$ cat src/rtl/usb_tx_pkg.sv
// Shared definitions for the USB transmit line encoder: line states,
// FSM states and protocol constants.
package usb_tx_pkg;

  // Line states encoded as {dp, dm}
  typedef enum logic [1:0] {
    LINE_SE0 = 2'b00,
    LINE_K   = 2'b01,
    LINE_J   = 2'b10
  } line_state_e;

  typedef enum logic [2:0] {
    ST_IDLE,
    ST_SYNC,
    ST_DATA,
    ST_EOP_SE0,
    ST_EOP_J
  } tx_state_e;

  localparam logic [7:0] SYNC_BYTE    = 8'h80;
  localparam int         STUFF_LIMIT  = 6;
  localparam int         EOP_SE0_BITS = 2;

endpackage

$ cat src/rtl/usb_nrzi_stuff.sv
// NRZI encoder with bit stuffing. One bit is accepted per adv strobe;
// while a stuff bit is due, stall is high and the offered bit is not consumed.
module usb_nrzi_stuff
  import usb_tx_pkg::*;
(
  input  logic clk,
  input  logic rst_n,
  input  logic clear,
  input  logic adv,
  input  logic bit_in,
  output logic stall,
  output logic level
);

  logic [2:0] ones_cnt;
  logic       base_level;
  logic [2:0] base_cnt;

  // Clear restarts from J with no ones counted, and may coincide with the first bit
  always_comb begin
    base_level = clear ? 1'b1 : level;
    base_cnt   = clear ? 3'd0 : ones_cnt;
    stall      = (base_cnt == 3'(STUFF_LIMIT));
  end

  // Line level (1 = J) and run length of consecutive ones
  always_ff @(posedge clk or negedge rst_n) begin
    if (!rst_n) begin
      level    <= 1'b1;
      ones_cnt <= 3'd0;
    end else if (adv) begin
      if (stall || !bit_in) begin
        level    <= ~base_level;
        ones_cnt <= 3'd0;
      end else begin
        level    <= base_level;
        ones_cnt <= base_cnt + 3'd1;
      end
    end else if (clear) begin
      level    <= 1'b1;
      ones_cnt <= 3'd0;
    end
  end

endmodule

$ cat src/rtl/usb_tx_line_enc.sv
// USB transmit line encoder: byte handshake in, SYNC + stuffed NRZI data + EOP
// out on the D+/D- pair. Bit timing divider and packet FSM live here.
module usb_tx_line_enc
  import usb_tx_pkg::*;
#(
  parameter int CLK_PER_BIT = 4
) (
  input  logic       clk,
  input  logic       rst_n,
  input  logic       in_sop,
  input  logic       in_eop,
  input  logic       in_valid,
  output logic       in_ready,
  input  logic [7:0] in_data,
  output logic       tx_dp,
  output logic       tx_dm,
  output logic       tx_oe,
  output logic       tx_busy,
  output logic       tx_underrun
);

  localparam logic [3:0] DIV_MAX = 4'(CLK_PER_BIT - 1);

  tx_state_e   state, state_next;
  line_state_e line;
  logic [3:0]  div;
  logic        tick;
  logic [3:0]  bit_cnt;
  logic [7:0]  shift_q;
  logic        shift_eop;
  logic [7:0]  hold_data;
  logic        hold_eop;
  logic        hold_full;
  logic        flushing;
  logic        underrun_q;
  logic        hs, sop_hs, load_hold;
  logic        start, adv, enc_bit, move_hold, consume, underrun_now;
  logic        enc_clear, enc_stall, enc_level;

  assign in_ready  = !hold_full;
  assign hs        = in_valid && in_ready;
  assign sop_hs    = hs && !flushing && in_sop;
  assign load_hold = hs && !flushing && !underrun_now &&
                     (in_sop || state == ST_SYNC || state == ST_DATA);
  assign tick      = (state != ST_IDLE) && (div == DIV_MAX);
  assign enc_clear = !(state == ST_SYNC || state == ST_DATA);

  usb_nrzi_stuff u_nrzi (
    .clk    (clk),
    .rst_n  (rst_n),
    .clear  (enc_clear),
    .adv    (adv),
    .bit_in (enc_bit),
    .stall  (enc_stall),
    .level  (enc_level)
  );

  // Packet state register
  always_ff @(posedge clk or negedge rst_n) begin
    if (!rst_n) state <= ST_IDLE;
    else        state <= state_next;
  end

  // Next state and the bit to feed the encoder at each bit boundary
  always_comb begin
    state_next   = state;
    start        = 1'b0;
    adv          = 1'b0;
    enc_bit      = 1'b0;
    move_hold    = 1'b0;
    consume      = 1'b0;
    underrun_now = 1'b0;
    case (state)
      ST_IDLE: begin
        if (hold_full || sop_hs) begin
          state_next = ST_SYNC;
          start      = 1'b1;
          adv        = 1'b1;
          enc_bit    = SYNC_BYTE[0];
        end
      end
      ST_SYNC: begin
        if (tick) begin
          adv = 1'b1;
          if (bit_cnt == 4'd8) begin
            move_hold  = 1'b1;
            enc_bit    = hold_data[0];
            state_next = ST_DATA;
          end else begin
            consume = 1'b1;
            enc_bit = shift_q[0];
          end
        end
      end
      ST_DATA: begin
        if (tick) begin
          if (enc_stall) begin
            adv = 1'b1;
          end else if (bit_cnt != 4'd8) begin
            adv     = 1'b1;
            consume = 1'b1;
            enc_bit = shift_q[0];
          end else if (shift_eop) begin
            state_next = ST_EOP_SE0;
          end else if (hold_full) begin
            adv       = 1'b1;
            move_hold = 1'b1;
            enc_bit   = hold_data[0];
          end else begin
            underrun_now = 1'b1;
            state_next   = ST_EOP_SE0;
          end
        end
      end
      ST_EOP_SE0: begin
        if (tick && bit_cnt == 4'(EOP_SE0_BITS - 1)) state_next = ST_EOP_J;
      end
      ST_EOP_J: begin
        if (tick) state_next = ST_IDLE;
      end
      default: state_next = ST_IDLE;
    endcase
  end

  // Bit-time divider, free-running only while a packet is on the line
  always_ff @(posedge clk or negedge rst_n) begin
    if (!rst_n)                div <= 4'd0;
    else if (state == ST_IDLE) div <= 4'd0;
    else if (tick)             div <= 4'd0;
    else                       div <= div + 4'd1;
  end

  // Shift register and bit counter (also counts SE0 bit times during EOP)
  always_ff @(posedge clk or negedge rst_n) begin
    if (!rst_n) begin
      shift_q   <= 8'd0;
      shift_eop <= 1'b0;
      bit_cnt   <= 4'd0;
    end else if (start) begin
      shift_q   <= SYNC_BYTE >> 1;
      shift_eop <= 1'b0;
      bit_cnt   <= 4'd1;
    end else if (move_hold) begin
      shift_q   <= hold_data >> 1;
      shift_eop <= hold_eop;
      bit_cnt   <= 4'd1;
    end else if (consume) begin
      shift_q   <= shift_q >> 1;
      bit_cnt   <= bit_cnt + 4'd1;
    end else if (state != state_next) begin
      bit_cnt   <= 4'd0;
    end else if (state == ST_EOP_SE0 && tick) begin
      bit_cnt   <= bit_cnt + 4'd1;
    end
  end

  // One-byte holding register between the handshake and the shifter
  always_ff @(posedge clk or negedge rst_n) begin
    if (!rst_n) begin
      hold_full <= 1'b0;
      hold_data <= 8'd0;
      hold_eop  <= 1'b0;
    end else begin
      if (move_hold) hold_full <= 1'b0;
      if (load_hold) begin
        hold_full <= 1'b1;
        hold_data <= in_data;
        hold_eop  <= in_eop;
      end
    end
  end

  // After starvation, swallow the rest of the packet up to its eop byte
  always_ff @(posedge clk or negedge rst_n) begin
    if (!rst_n) begin
      flushing   <= 1'b0;
      underrun_q <= 1'b0;
    end else begin
      underrun_q <= underrun_now;
      if (underrun_now)                      flushing <= !(hs && in_eop);
      else if (flushing && hs && in_eop)     flushing <= 1'b0;
    end
  end

  // Line value decoded from the registered state and NRZI level
  always_comb begin
    line = LINE_J;
    case (state)
      ST_SYNC, ST_DATA: line = enc_level ? LINE_J : LINE_K;
      ST_EOP_SE0:       line = LINE_SE0;
      default:          line = LINE_J;
    endcase
  end

  assign {tx_dp, tx_dm} = line;
  assign tx_oe          = (state != ST_IDLE);
  assign tx_busy        = (state != ST_IDLE);
  assign tx_underrun    = underrun_q;

endmodule

$ cat config.mk
export PLATFORM = asap7
export DESIGN_NAME = usb_tx_line_enc
export DESIGN_NICKNAME = d
export VERILOG_FILES = /design/src/rtl/usb_tx_pkg.sv /design/src/rtl/usb_nrzi_stuff.sv /design/src/rtl/usb_tx_line_enc.sv
export SDC_FILE = /design/constraint.sdc
export NUM_CORES = 1
export LEC_CHECK = 0
export BUFFER_PORTS_ARGS = -buffer_cell BUFx2_ASAP7_75t_R
export CORE_MARGIN = 2
export CORE_UTILIZATION = 57
export CORNER = WC
export DETAILED_ROUTE_END_ITERATION = 8
export PLACE_DENSITY = 0.75
export REMOVE_ABC_BUFFERS = 1
export SYNTH_ARGS = -nofsm -noshare
export SYNTH_HDL_FRONTEND = slang
export SYNTH_SLANG_ARGS = --single-unit
$ cat constraint.sdc
# times in ps, capacitances in fF
create_clock -name clk -period 1173 [get_ports clk]
set_input_delay 58.65 -clock clk [delete_from_list [all_inputs] [get_ports clk]]
set_output_delay 58.65 -clock clk [all_outputs]
set_load 5 [all_outputs]
$ cat asap7_excerpts/config.mk
# From asap7/config.mk (excerpt)
# The design's config.mk overrides what is set with ?=.
export DONT_USE_CELLS          = *x1p*_ASAP7* *xp*_ASAP7*
export DONT_USE_CELLS          += SDF* ICG*
export IO_PLACER_H             ?= M4
export IO_PLACER_V             ?= M5
export MIN_ROUTING_LAYER       ?= M2
export MIN_CLK_ROUTING_LAYER   ?= M4
export MAX_ROUTING_LAYER       ?= M7
$ cat asap7_excerpts/tech.lef
# From asap7/lef/asap7_tech_1x_201209.lef (excerpt)
LAYER M1
  TYPE ROUTING ;
  DIRECTION VERTICAL ;
  PITCH 0.036 ;
  WIDTH 0.018 ;
END M1
LAYER M2
  TYPE ROUTING ;
  DIRECTION HORIZONTAL ;
  WIDTH 0.018 ;
  PITCH 0.045 0.036 ;
END M2
LAYER M3
  TYPE ROUTING ;
  DIRECTION VERTICAL ;
  PITCH 0.036 ;
  WIDTH 0.018 ;
END M3
LAYER M4
  TYPE ROUTING ;
  DIRECTION HORIZONTAL ;
  PITCH 0.048 ;
  WIDTH 0.024 ;
END M4
LAYER M5
  TYPE ROUTING ;
  DIRECTION VERTICAL ;
  PITCH 0.048 ;
  WIDTH 0.024 ;
END M5
LAYER M6
  TYPE ROUTING ;
  DIRECTION HORIZONTAL ;
  PITCH 0.064 ;
  WIDTH 0.032 ;
END M6
LAYER M7
  TYPE ROUTING ;
  DIRECTION VERTICAL ;
  PITCH 0.064 ;
  WIDTH 0.032 ;
  TYPE ROUTING ;
  DIRECTION VERTICAL ;
END M7
# From asap7/lef/asap7sc7p5t_28_R_1x_220121a.lef (excerpt)
SITE asap7sc7p5t
  CLASS CORE ;
  SIZE 0.054 BY 0.270 ;
END asap7sc7p5t
$ cat asap7_excerpts/setRC.tcl
# From asap7/setRC.tcl (excerpt)
# Resistance in kohm and capacitance in fF, per um of wire. Final timing uses extracted values instead.
set_layer_rc -layer M2 -resistance 4.62311E-02 -capacitance 1.84542E-01
set_layer_rc -layer M3 -resistance 3.63251E-02 -capacitance 1.53955E-01
set_layer_rc -layer M4 -resistance 2.03083E-02 -capacitance 1.89434E-01
set_layer_rc -layer M5 -resistance 1.93005E-02 -capacitance 1.71593E-01
set_layer_rc -layer M6 -resistance 1.18619E-02 -capacitance 1.76146E-01
set_layer_rc -layer M7 -resistance 1.25311E-02 -capacitance 1.47030E-01
set_wire_rc -signal -resistance 3.23151E-02 -capacitance 1.73323E-01
set_wire_rc -clock -resistance 5.13971E-02 -capacitance 1.44549E-01
$ cat asap7_excerpts/cells.lib
/* Parts of the Liberty data used for synthesis and timing (excerpt, values as in the source). It
   holds, for a selection of cell families, the type with the most instances after synthesis of the
   first run. Some cells of the worst setup path after layout of the first run are included. Delay
   tables are given for some arcs of that path, cut to the rows and columns near its slews and
   loads. All files have the units and conditions of the first. Other cells, attributes and tables
   are omitted. */
/* asap7/lib/NLDM/asap7sc7p5t_INVBUF_RVT_SS_nldm_220122.lib.gz */
library (asap7sc7p5t_INVBUF_RVT_SS_nldm_211120) {
  delay_model : table_lookup;
  capacitive_load_unit (1,ff);
  leakage_power_unit : "1pW";
  time_unit : "1ps";
  voltage_unit : "1V";
  nom_temperature : 100;
  nom_voltage : 0.63;
  operating_conditions (PVT_0P63V_100C) {
    process : 1;
    temperature : 100;
    voltage : 0.63;
  }
  lu_table_template (delay_template_7x7_x1) {
    variable_1 : input_net_transition;
    variable_2 : total_output_net_capacitance;
  }
  cell (INVx1_ASAP7_75t_R) {
    area : 0.04374;
    leakage_power () {
      value : 707.158;
    }
    pin (Y) {
      direction : output;
      function : "!A";
    }
    pin (A) {
      direction : input;
      capacitance : 0.578766;
      rise_capacitance : 0.578766;
      fall_capacitance : 0.578112;
    }
  }
  cell (INVx6_ASAP7_75t_R) {
    area : 0.11664;
    pin (Y) {
      direction : output;
      function : "!A";
      timing () {
        related_pin : "A";
        timing_sense : negative_unate;
        timing_type : combinational;
        cell_rise (delay_template_7x7_x1) {
          index_1 ("20, 40, 80");
          index_2 ("5.76, 11.52");
          values ( \
            "16.4209, 22.6516", \
            "21.8845, 30.0343", \
            "28.8694, 40.3867" \
          );
        }
      }
    }
    pin (A) {
      direction : input;
      capacitance : 3.23191;
      rise_capacitance : 3.23191;
      fall_capacitance : 3.22813;
    }
  }
}
/* asap7/lib/NLDM/asap7sc7p5t_OA_RVT_SS_nldm_211120.lib.gz */
library (asap7sc7p5t_OA_RVT_SS_nldm_211120) {
  cell (OA21x2_ASAP7_75t_R) {
    area : 0.10206;
    leakage_power () {
      value : 2495.68;
    }
    pin (Y) {
      direction : output;
      function : "(A1 * B) + (A2 * B)";
    }
    pin (A1) {
      direction : input;
      capacitance : 0.513005;
      rise_capacitance : 0.508331;
      fall_capacitance : 0.513005;
    }
    pin (A2) {
      direction : input;
      capacitance : 0.542924;
      rise_capacitance : 0.542924;
      fall_capacitance : 0.542145;
    }
    pin (B) {
      direction : input;
      capacitance : 0.531608;
      rise_capacitance : 0.531608;
      fall_capacitance : 0.525547;
    }
  }
}
/* asap7/lib/NLDM/asap7sc7p5t_SEQ_RVT_SS_nldm_220123.lib */
library (asap7sc7p5t_SEQ_RVT_SS_nldm_220123) {
  lu_table_template (delay_template_7x7) {
    variable_1 : input_net_transition;
    variable_2 : total_output_net_capacitance;
  }
  cell (DFFASRHQNx1_ASAP7_75t_R) {
    area : 0.37908;
    leakage_power () {
      value : 4004.39;
    }
    pin (QN) {
      direction : output;
      function : "IQN";
      timing () {
        related_pin : "CLK";
        timing_sense : non_unate;
        timing_type : rising_edge;
        cell_fall (delay_template_7x7) {
          index_1 ("20, 40, 80");
          index_2 ("5.76, 11.52, 23.04");
          values ( \
            "129.978, 162.66, 220.817", \
            "136.878, 169.595, 227.733", \
            "147.952, 180.674, 238.76" \
          );
        }
      }
    }
    pin (CLK) {
      direction : input;
      capacitance : 0.433982;
      rise_capacitance : 0.433982;
      fall_capacitance : 0.433396;
    }
    pin (D) {
      direction : input;
      capacitance : 0.527811;
      rise_capacitance : 0.527811;
      fall_capacitance : 0.521693;
    }
    pin (RESETN) {
      direction : input;
      capacitance : 0.704025;
      rise_capacitance : 0.704025;
      fall_capacitance : 0.701066;
    }
    pin (SETN) {
      direction : input;
      capacitance : 1.02641;
      rise_capacitance : 1.02641;
      fall_capacitance : 1.0259;
    }
    ff (IQN,IQNN) {
      clear : "!SETN";
      clocked_on : "CLK";
      next_state : "!D";
      preset : "!RESETN";
    }
  }
}
/* asap7/lib/NLDM/asap7sc7p5t_SIMPLE_RVT_SS_nldm_211120.lib.gz */
library (asap7sc7p5t_SIMPLE_RVT_SS_nldm_211120) {
  lu_table_template (delay_template_7x7_x1) {
    variable_1 : input_net_transition;
    variable_2 : total_output_net_capacitance;
  }
  cell (AND2x2_ASAP7_75t_R) {
    area : 0.08748;
    leakage_power () {
      value : 2258.46;
    }
    pin (Y) {
      direction : output;
      function : "(A * B)";
    }
    pin (A) {
      direction : input;
      capacitance : 0.447496;
      rise_capacitance : 0.447496;
      fall_capacitance : 0.437154;
    }
    pin (B) {
      direction : input;
      capacitance : 0.490388;
      rise_capacitance : 0.489888;
      fall_capacitance : 0.490388;
    }
  }
  cell (AND3x4_ASAP7_75t_R) {
    area : 0.20412;
    pin (Y) {
      direction : output;
      function : "(A * B * C)";
      timing () {
        related_pin : "C";
        timing_sense : positive_unate;
        timing_type : combinational;
        cell_fall (delay_template_7x7_x1) {
          index_1 ("80, 160");
          index_2 ("2.88, 5.76");
          values ( \
            "67.8946, 73.3061", \
            "89.5491, 95.4752" \
          );
        }
      }
    }
    pin (A) {
      direction : input;
      capacitance : 0.929651;
      rise_capacitance : 0.929185;
      fall_capacitance : 0.929651;
    }
    pin (B) {
      direction : input;
      capacitance : 0.88764;
      rise_capacitance : 0.88764;
      fall_capacitance : 0.854746;
    }
    pin (C) {
      direction : input;
      capacitance : 0.919501;
      rise_capacitance : 0.919501;
      fall_capacitance : 0.884543;
    }
  }
  cell (NAND2x1_ASAP7_75t_R) {
    area : 0.08748;
    leakage_power () {
      value : 1019.9;
    }
    pin (Y) {
      direction : output;
      function : "(!A) + (!B)";
    }
    pin (A) {
      direction : input;
      capacitance : 0.924899;
      rise_capacitance : 0.924899;
      fall_capacitance : 0.89242;
    }
    pin (B) {
      direction : input;
      capacitance : 0.924444;
      rise_capacitance : 0.924352;
      fall_capacitance : 0.924444;
    }
  }
  cell (OR4x1_ASAP7_75t_R) {
    area : 0.10206;
    pin (Y) {
      direction : output;
      function : "(A) + (B) + (C) + (D)";
      timing () {
        related_pin : "B";
        timing_sense : positive_unate;
        timing_type : combinational;
        cell_rise (delay_template_7x7_x1) {
          index_1 ("20, 40");
          index_2 ("11.52, 23.04, 46.08");
          values ( \
            "95.2756, 168.893, 316.019", \
            "101.349, 174.972, 322.105" \
          );
        }
      }
    }
    pin (A) {
      direction : input;
      capacitance : 0.553988;
      rise_capacitance : 0.553988;
      fall_capacitance : 0.55117;
    }
    pin (B) {
      direction : input;
      capacitance : 0.50988;
      rise_capacitance : 0.503481;
      fall_capacitance : 0.50988;
    }
    pin (C) {
      direction : input;
      capacitance : 0.505853;
      rise_capacitance : 0.497947;
      fall_capacitance : 0.505853;
    }
    pin (D) {
      direction : input;
      capacitance : 0.524946;
      rise_capacitance : 0.515291;
      fall_capacitance : 0.524946;
    }
  }
}
Use of the excerpt's cells after synthesis of the first run
{"cell": "DFFASRHQNx1", "n": 35, "total_area_um2": 13.268}
{"cell": "INVx1", "n": 24, "total_area_um2": 1.050}
{"cell": "OA21x2", "n": 22, "total_area_um2": 2.245}
{"cell": "NAND2x1", "n": 21, "total_area_um2": 1.837}
{"cell": "AND2x2", "n": 14, "total_area_um2": 1.225}
{"cell": "OR4x1", "n": 6, "total_area_um2": 0.612}
{"cell": "AND3x4", "n": 1, "total_area_um2": 0.204}
{"cell": "INVx6", "n": 1, "total_area_um2": 0.117}
{"cell": "types not in the excerpt (27)", "n": 100, "total_area_um2": 10.775}
{"cell": "all cells", "n": 224, "total_area_um2": 31.332}

Worst setup path after layout of the first run, arc by arc
With extracted wires. A load is pins plus wire; the timer also models wire resistance, so a delay can differ from the table's value at that load.
{"block": "layout_launch", "path_kind": "flip-flop to flip-flop", "launch_clock_arrival_ps": 75.2}
{"cell": "DFFASRHQNx1", "pins": "CLK -> QN", "edges": "rise -> fall", "wire_delay_in_ps": 0.0, "input_slew_ps": 46.8, "output_load_fF": 10.69, "cell_delay_ps": 165.7, "out_arrival_ps": 240.9}
{"cell": "AND3x4", "pins": "C -> Y", "edges": "fall -> fall", "wire_delay_in_ps": 2.2, "input_slew_ps": 140.8, "output_load_fF": 5.15, "cell_delay_ps": 88.8, "out_arrival_ps": 331.9}
{"cell": "INVx6", "pins": "A -> Y", "edges": "fall -> rise", "wire_delay_in_ps": 0.2, "input_slew_ps": 28.5, "output_load_fF": 4.88, "cell_delay_ps": 17.5, "out_arrival_ps": 349.6}
{"cell": "AND3x1", "pins": "C -> Y", "edges": "rise -> rise", "wire_delay_in_ps": 0.2, "input_slew_ps": 19.8, "output_load_fF": 0.59, "cell_delay_ps": 36.4, "out_arrival_ps": 386.1}
{"cell": "AND4x2", "pins": "D -> Y", "edges": "rise -> rise", "wire_delay_in_ps": 0.0, "input_slew_ps": 19.8, "output_load_fF": 2.60, "cell_delay_ps": 61.1, "out_arrival_ps": 447.3}
{"cell": "OR4x1", "pins": "B -> Y", "edges": "rise -> rise", "wire_delay_in_ps": 0.4, "input_slew_ps": 36.0, "output_load_fF": 16.19, "cell_delay_ps": 128.6, "out_arrival_ps": 576.2}
{"cell": "OA21x2", "pins": "A2 -> Y", "edges": "rise -> rise", "wire_delay_in_ps": 3.2, "input_slew_ps": 247.4, "output_load_fF": 0.76, "cell_delay_ps": 71.0, "out_arrival_ps": 650.4}
{"block": "layout_path_end", "arrival_ps": 650.5, "t_required_ps": 1221.0, "setup_slack_ps": 570.5}

==> out/metrics.yaml, run 1 <==
worstMarginPinSlew_ps: 247
switching_share: 0.273
crit_type: "flop to flop"
row_count: 26
register_area_um2: 13.3
powerDensity_nw_per_um2: 1360
tns_ps: 0
combPwrFrac: 0.132
synth_area_leaders: "DFFASRHQNx1 (42%), OA21x2 (7.2%), NAND2x1 (5.9%)"
fin_crit_sh: 0.514
synth_seq_cells: 35
syn_inst: 224
pwr-share-seq: 0.513
end_kind: "flop"
setup_viol: 0
rsz0062_at_grt: "false"
syn-cell-area_um2: 31.3
fin_skew_ps: 7.48
seq_area_frac_synth: 0.423
ys_types: 35
start_util: 0.608
cts_tree: "built"
num-nets-final: 286
grt_first_pass_wirelength_um: 849
routabilityCongestion: 0.560
m2Wirelength_um: 209
synth.avg_cell_area_um2: 0.140
arrival_ps: 651
grt_pass1_vias: 1803
io_buffer_count: 18
switching_power_uw: 13.1
ir_drop_uv: 383
cap_viol_max_count: 0
wl_m3_um: 238
yosys_warnings: 1
wl_per_cell_um: 1.58
drt-initial-drc-count: 59
wl_um: 515
htreeDepth: 2
core_um2: 51.6
drive_above_1_share: 0.322
synth.largest_area_cell: "DFFASRHQNx1"
cp-start-kind: "flop"
cts_root_buf: "BUFx2"
dr_wl_m4_um: 57
fill_cells: 280
track_usage: 0.0482
status: "finished clean"
finalPower_uw: 48.1
diodes: 0
overflow: 0
finalHoldViolCount: 0
leakagePower_nw: 399
final-max-slew-violation-count: 0
cellInternalPower_uw: 34.5
drc: 0
cts_sinks: 35
die_area_um2: 130
clk_latency_ps: 76
ys_async_sr_fraction: 1.00
grt_max_degree: 22
hp-class: "input port to flop"
die_w_um: 11.4
slew_headroom: 0.227
die_h_um: 11.4
areaGrowthSynthToFinish_pct: 12.4
hpwl_um: 388
worst-path-max-fanout: 19
crit_required_ps: 1221
synth_common_cells: "DFFASRHQNx1 (35), INVx1 (24), OA21x2 (22)"
antenna_left: 0
drtPass1Iterations: 4
synth_top_area_share: 0.423
synth_flop_cell: "DFFASRHQNx1"
multi_input_area_um2: 15.5
cts_setup_buffers: 0
clkPwrFrac: 0.354
fin_crit_ps: 602
clk_pin_slew_ps: 47
viasPerCell: 6.39
clock.fmax_ghz: 1.66
clk_path_buf_depth: 2
post-synth-top-count-cell: "DFFASRHQNx1"
vias: 2078
cts_buffers: 5
ios: 19
[placed cells by master (no fill, tap or decap), types with 4 or more instances in the layout]
cell type    Yosys  layout
OA21x2          22      22
OA211x2         10      10
OR2x2            4       4
OR3x1            4       4
AO21x1           7       7
OR4x1            6       6
AND3x1          14      14
NOR2x1          14      14
DFFASRHQNx1     35      35
BUFx2            6      25
NAND2x1         21      21
INVx1           24      24
AND2x2          14      14
OAI21x1          5       5
AND4x1           4       4
TIEHIx1          1      35
[metrics by stage]
stage               hold slack, ps  cell area, um^2  instances  setup slack, ps   util
global placement              86.7             34.4        317              590  0.667
CTS                           6.79             35.2        325              573  0.683
global route                  1.46             35.2        325              555  0.683
detailed placement            86.9             34.4        317              582  0.667
floorplan                     15.8             31.5        246              610      -
finish                        9.16             35.2        325              571  0.683
[final timing paths]
check,start,end,slack [ps],cells after the start
max in group asynchronous,rst_n,u_nrzi.level,991,3
min in group asynchronous,rst_n,hold_data[5],15,2
setup / recovery,state[2],hold_data[5],571,6
hold reg to reg,hold_data[7],hold_data[7],102,2
setup reg to reg,state[2],hold_data[5],571,6
hold / removal,in_data[2],hold_data[2],9,2
[critical path, cell delays in order (launching register included)]
cell         delay [ps]
DFFASRHQNx1         166
AND3x4               89
INVx6                17
AND3x1               36
AND4x2               61
OR4x1               129
OA21x2               71
[timing repair]
action	4_1_cts	5_1_grt
resized for setup	0	0
hold buffers	1	0
endpoints found under the hold margin	20	0
[cell type report]
cell class | count | area share
Multi-Input combinational cell | 151 | 0.441
Sequential cell | 35 | 0.377
Inverter | 25 | 0.0331
Tie cell | 35 | 0.0435
Timing Repair Buffer | 20 | 0.0414
Clock buffer | 7 | 0.0211
Tap cell | 52 | 0.0430
[flip-flops by register name (all words and copies together) (netlist names), 3 cells and up]
name	count
bit_cnt	4
shift_q	7
div	4
state	3
hold_data	8
u_nrzi.ones_cnt	3
[cell families (layout without fill, tap and decap cells)]
| group | after synthesis | after routing | synth area share |
|---|---|---|---|
| DFF | 35 | 35 | 0.423 |
| xor gates and xnor gates | 5 | 5 | 0.0256 |
| buffers and inverters | 37 | 52 | 0.0791 |
| AOI/OAI and AO/OA | 56 | 56 | 0.201 |
| other | 1 | 35 | 0.00140 |
| and+or+nand+nor | 90 | 90 | 0.269 |
[layer usage]
layer	track usage	vias to the layer above	part of all wire
M1	-	828	-
M2	0.115	1137	0.41
M3	0.0853	102	0.46
M4	0.0230	11	0.11
M5	0.0129	0	0.019
M6	0	0	0
M7	0	-	0
[power groups by stage]
stage / Clock (mW) / Combinational, mW / Sequential, mW
finish: 0.0170 / 0.00636 / 0.0247
global route: 0.0181 / 0.00671 / 0.0247
CTS: 0.0172 / 0.00636 / 0.0246
detailed placement: 0 / 0.00630 / 0.0253
global placement: 0 / 0.00619 / 0.0254
floorplan: 0 / 0.00471 / 0.0252
No activity file was read; power rests on OpenSTA's default activity.
==> run 2, diff against run 1 <==
--- a/config.mk
+++ b/config.mk
@@ -7,7 +7,7 @@
 export LEC_CHECK = 0
 export BUFFER_PORTS_ARGS = -buffer_cell BUFx2_ASAP7_75t_R
 export CORE_MARGIN = 2
-export CORE_UTILIZATION = 57
+export CORE_UTILIZATION = 54
 export CORNER = WC
 export DETAILED_ROUTE_END_ITERATION = 8
 export PLACE_DENSITY = 0.75
==> constraint.sdc (replaced) <==
# times in ps, capacitances in fF
create_clock -name clk -period 495 [get_ports clk]
set_input_delay 24.75 -clock clk [delete_from_list [all_inputs] [get_ports clk]]
set_output_delay 24.75 -clock clk [all_outputs]
set_load 5 [all_outputs]
==> out/metrics.yaml, run 2 (synthesized netlist as in run 1, its figures left out) <==
dpl_cell_area_um2: 35.7  # was 34.4 um^2
clk_pin_slew_ps: 56  # was 47 ps
fin_crit_sh: 0.983  # was 0.514
crit_required_ps: 556  # was 1221 ps
setup_viol: 0  # unchanged
cts_sinks: 35  # unchanged
start_util: 0.569  # was 0.608
diodes: 0  # unchanged
fin_crit_ps: 487  # was 602 ps
clk_path_buf_depth: 2  # unchanged
overflow: 0  # unchanged
wl_per_cell_um: 1.62  # was 1.58 um
num-nets-final: 326  # was 286
top_register: "hold_data"  # unchanged
powerDensity_nw_per_um2: 3020  # was 1360 nW/um^2
tns_ps: 0  # unchanged
leakagePower_nw: 460  # was 399 nW
worstMarginPinSlew_ps: 137  # was 247 ps
grt_pass1_vias: 2127  # was 1803
vias: 2300  # was 2078
hpwl_um: 442  # was 388 um
status: "finished clean"  # unchanged
io_buffer_count: 18  # unchanged
multi_input_area_um2: 15.5  # unchanged
finalHoldViolCount: 0  # unchanged
die_area_um2: 135  # was 130 um^2
wl_um: 596  # was 515 um
hp-class: "input port to flop"  # unchanged
clock.fmax_ghz: 2.06  # was 1.66 GHz
clk_latency_ps: 80  # was 76 ps
die_h_um: 11.6  # was 11.4 um
cts_buffers: 5  # unchanged
cts_root_buf: "BUFx2"  # unchanged
fill_cells: 282  # was 280
rsz0062_at_grt: "false"  # unchanged
final_cell_mix: "BUFx2 (63), DFFASRHQNx1 (35), TIEHIx1 (35)"  # was DFFASRHQNx1 (35), TIEHIx1 (35), BUFx2 (25)
cts_tree: "built"  # unchanged
register_area_um2: 13.3  # unchanged
die_w_um: 11.6  # was 11.4 um
track_usage: 0.0545  # was 0.0482
slew_headroom: 0.571  # was 0.227
cp-start-kind: "flop"  # unchanged
final_common_cell: "BUFx2"
crit_type: "flop to flop"  # unchanged
antenna_left: 0  # unchanged
cap_viol_max_count: 0  # unchanged
viasPerCell: 6.25  # was 6.39
grt_max_degree: 20  # was 22
largestRegisters: "hold_data x8, shift_q x7"  # unchanged
row_count: 27  # was 26
worst-path-max-fanout: 8  # was 19
arrival_ps: 547  # was 651 ps
ios: 19  # unchanged
grt_first_pass_wirelength_um: 992  # was 849 um
routabilityCongestion: 0.583  # was 0.560
ir_drop_uv: 1100  # was 383 uV
drc: 0  # unchanged
drive_above_1_share: 0.411  # was 0.322
end_kind: "flop"  # unchanged
final-max-slew-violation-count: 0  # unchanged
areaGrowthSynthToFinish_pct: 22.3  # was 12.4%
drtPass1Iterations: 4  # unchanged
largest_register_ffs: 8  # unchanged
fin_skew_ps: 8.39  # was 7.48 ps
core_um2: 55.1  # was 51.6 um^2
design_area_um2: 38.3  # was 35.2 um^2
htreeDepth: 2  # unchanged
drt-initial-drc-count: 77  # was 59
run 2: path summary, 6_finish.rpt:
path / from / cells past startpoint / slack [ps] / endpoint
max: state[2] / 7 / 8 / bit_cnt[1]
min: in_valid / 5 / 7 / flushing
min reg2reg: hold_data[7] / 2 / 104 / hold_data[7]
max in group asynchronous: rst_n / 4 / 387 / u_nrzi.level
max reg2reg: state[2] / 7 / 8 / bit_cnt[1]
min in group asynchronous: rst_n / 4 / 25 / u_nrzi.ones_cnt[2]
run 2: metal layers:
metal / share of wire / wire length, um / GRT usage / up-vias
M1: - / - / - / 909
M2: 0.38 / 229 / 0.122 / 1246
M3: 0.49 / 295 / 0.111 / 130
M4: 0.10 / 60 / 0.0194 / 15
M5: 0.017 / 10 / 0.0115 / 0
M6: 0 / 0 / 0 / 0
M7: 0 / 0 / 0 / -
run 2: power breakdown:
part	internal [mW]	switching, mW	total [mW]
registers	0.0543	0.00384	0.0582
logic	0.00940	0.00793	0.0177
clock network	0.0164	0.0235	0.0399
total	0.0801	0.0353	0.116
run 2: cell type report:
class                   instances  share of cell area
inverters                      25              0.0304
well taps                      54              0.0411
flip-flops and latches         35               0.346
clock buffers                   6              0.0148
multi-input cells             151               0.406
tie cells                      35              0.0400
clock inverters                 2             0.00457
repair buffers                 60               0.117
run 2: worst max-delay path: stages (launching register included):
cell and delay [ps]:
DFFASRHQNx1 139, BUFx2 50, AND2x2 29, AO32x1 45
AND5x1 49, OR4x1 82, NAND2x1 29, AND3x2 43
run 2: through the flow:
| stage | setup slack [ps] | total power [mW] | hold slack (ps) | cells | util |
|---|---|---|---|---|---|
| 2_1_floorplan | -68.1 | 0.0704 | -18.1 | 246 | - |
| 3_3_place_gp | 19.7 | 0.0745 | 53.1 | 335 | 0.648 |
| 3_5_place_dp | 14.6 | 0.0750 | 54.3 | 335 | 0.648 |
| 4_1_cts | 4.30 | 0.116 | 0.101 | 364 | 0.689 |
| 5_1_grt | 1.37 | 0.120 | 7.61 | 368 | 0.695 |
| 6_report | 8.40 | 0.116 | 7.28 | 368 | 0.695 |
run 2: repair_timing:
item                       4_1_cts  5_1_grt
hold buffers                    21        1
hold endpoints to repair        29        1
gates resized for setup          0        1
setup buffers                    0        3
setup endpoints to repair        0       10
==> run 3, diff against run 2 <==
--- a/config.mk
+++ b/config.mk
@@ -6,7 +6,6 @@
 export NUM_CORES = 1
 export LEC_CHECK = 0
 export BUFFER_PORTS_ARGS = -buffer_cell BUFx2_ASAP7_75t_R
-export CORE_MARGIN = 2
 export CORE_UTILIZATION = 54
 export CORNER = WC
 export DETAILED_ROUTE_END_ITERATION = 8
==> constraint.sdc (replaced) <==
# times in ps, capacitances in fF
create_clock -name clk -period 440 [get_ports clk]
set_input_delay 22 -clock clk [delete_from_list [all_inputs] [get_ports clk]]
set_output_delay 22 -clock clk [all_outputs]
set_load 5 [all_outputs]
==> out/metrics.yaml, run 3 (synthesized netlist as in run 1, its figures left out) <==
vias: 2507  # was 2300
htreeDepth: 2  # unchanged
numPlacedInstances: 356  # was 335
row_count: 27  # unchanged
die_area_um2: 92.5  # was 135 um^2
final_common_cell: "BUFx2"  # unchanged
areaGrowthSynthToFinish_pct: 31.3  # was 22.3%
register_area_um2: 13.3  # unchanged
fin_skew_ps: 8.35  # was 8.39 ps
drtPass1Iterations: 4  # unchanged
ir_drop_uv: 1040  # was 1100 uV
drt-initial-drc-count: 50  # was 77
arrival_ps: 509  # was 547 ps
clk_pin_slew_ps: 55  # was 56 ps
design_area_um2: 41.1  # was 38.3 um^2
violations: "setup timing"
worst-path-max-fanout: 8  # unchanged
crit_required_ps: 491  # was 556 ps
worstMarginPinSlew_ps: 135  # was 137 ps
largest_register_ffs: 8  # unchanged
fin_crit_sh: 1.04  # was 0.983
final_cells: 395  # was 368
wl_per_cell_um: 1.54  # was 1.62 um
fin_crit_ps: 457  # was 487 ps
die_h_um: 9.62  # was 11.6 um
final_cell_mix: "BUFx2 (75), DFFASRHQNx1 (35), TIEHIx1 (35)"  # was BUFx2 (63), DFFASRHQNx1 (35), TIEHIx1 (35)
tns_ps: -167  # was 0 ps
grt_pass1_vias: 2361  # was 2127
cp-start-kind: "flop"  # unchanged
cts_root_buf: "BUFx2"  # unchanged
grt_max_degree: 20  # unchanged
cts_sinks: 35  # unchanged
start_util: 0.569  # unchanged
dpl_cell_area_um2: 37.6  # was 35.7 um^2
clk_latency_ps: 79  # was 80 ps
setup_viol: 14  # was 0
finalPower_uw: 125  # was 116 uW
largestRegisters: "hold_data x8, shift_q x7"  # unchanged
multi_input_area_um2: 15.9  # was 15.5 um^2
cap_viol_max_count: 0  # unchanged
rsz0062_at_grt: "true"  # was false
fill_cells: 274  # was 282
drc: 0  # unchanged
crit_type: "flop to flop"  # unchanged
hp-class: "input port to asynchronous set/reset pin"  # was input port to flop
track_usage: 0.0859  # was 0.0545
final-max-slew-violation-count: 0  # unchanged
finalHoldViolCount: 0  # unchanged
cts_buffers: 5  # unchanged
antenna_left: 0  # unchanged
top_register: "hold_data"  # unchanged
leakagePower_nw: 544  # was 460 nW
viasPerCell: 6.35  # was 6.25
die_w_um: 9.62  # was 11.6 um
ios: 19  # unchanged
status: "complete, but fails checks"  # was finished clean
hpwl_um: 447  # was 442 um
rr_worst_depth: 8  # was 7
powerDensity_nw_per_um2: 3030  # was 3020 nW/um^2
hold_ws_ps: 1.77  # was 7.28 ps
fin_ws_ps: -17.5  # was 8.40 ps
clk_path_buf_depth: 2  # unchanged
drive_above_1_share: 0.472  # was 0.411
wl_um: 609  # was 596 um
cts_tree: "built"  # unchanged
overflow: 0  # unchanged
core_um2: 55.1  # unchanged
diodes: 0  # unchanged
end_kind: "flop"  # unchanged
num-nets-final: 353  # was 326
clock.fmax_ghz: 2.19  # was 2.06 GHz
routabilityCongestion: 0.535  # was 0.583
slew_headroom: 0.579  # was 0.571
grt_first_pass_wirelength_um: 1010  # was 992 um
io_buffer_count: 18  # unchanged
[run 3: cell count changes in the layout (fill, tap and decap cells not counted), moves of 2 or more]
| cell | before | now |
|---|---|---|
| AND2x2 | 14 | 12 |
| BUFx6f | 1 | 8 |
| BUFx3 | 0 | 9 |
| BUFx2 | 63 | 75 |
| INVx3 | 0 | 2 |
| AND2x4 | 0 | 2 |
[run 3: critical path, stage by stage (launching register included)]
cell,delay [ps]
DFFASRHQNx1,97
BUFx6f,37
NAND2x1,18
OR5x1,80
AND5x2,54
BUFx3,30
OR3x1,43
OA211x2,56
INVx2,12
[run 3: worst paths after layout]
check	from	endpoint	slack (ps)
worst min register to register	hold_data[7]	hold_data[7]	102
worst max register to register	state[0]	shift_q[6]	-17
max in group asynchronous	rst_n	u_nrzi.level	340
worst max-delay path	state[0]	shift_q[6]	-17
min in group clk	in_valid	flushing	7
worst min-delay path	rst_n	hold_data[2]	2
[run 3: per-layer routing]
metal  vias to the layer above  global-route usage  wire length [um]
M1                         963                   -                 -
M2                        1353               0.191               216
M3                         176               0.181               313
M4                          15              0.0237                67
M5                           0              0.0219                11
M6                           0                   0                 0
M7                           -                   0                 0
[run 3: repair_timing]
item,CTS,global route
cloned,0,2
hold buffers,22,0
endpoints found under the setup margin,18,23
gates resized for setup,6,15
pin swaps,7,8
setup buffers,3,5
hold endpoints to repair,29,0
[run 3: where the power goes]
part / internal [mW] / switching (mW) / total, mW
combinational: 0.0115 / 0.00910 / 0.0210
clock: 0.0117 / 0.0262 / 0.0378
sequential: 0.0611 / 0.00451 / 0.0657
total: 0.0842 / 0.0398 / 0.125
[run 3: cell type report]
cell class              instances  share of cell area
repair buffers                 87               0.172
clock buffers                   5             0.00886
clock inverters                 3             0.00567
flip-flops and latches         35               0.323
inverters                      25              0.0287
well taps                      54              0.0383
multi-input cells             151               0.387
tie cells                      35              0.0372
[run 3: through the flow]
step	utilization	setup WS [ps]
4_1_cts	0.729	-15.3
3_5_place_dp	0.681	-18.9
5_1_grt	0.746	-26.0
3_3_place_gp	0.681	-9.18
2_1_floorplan	-	-123
6_report	0.746	-17.5
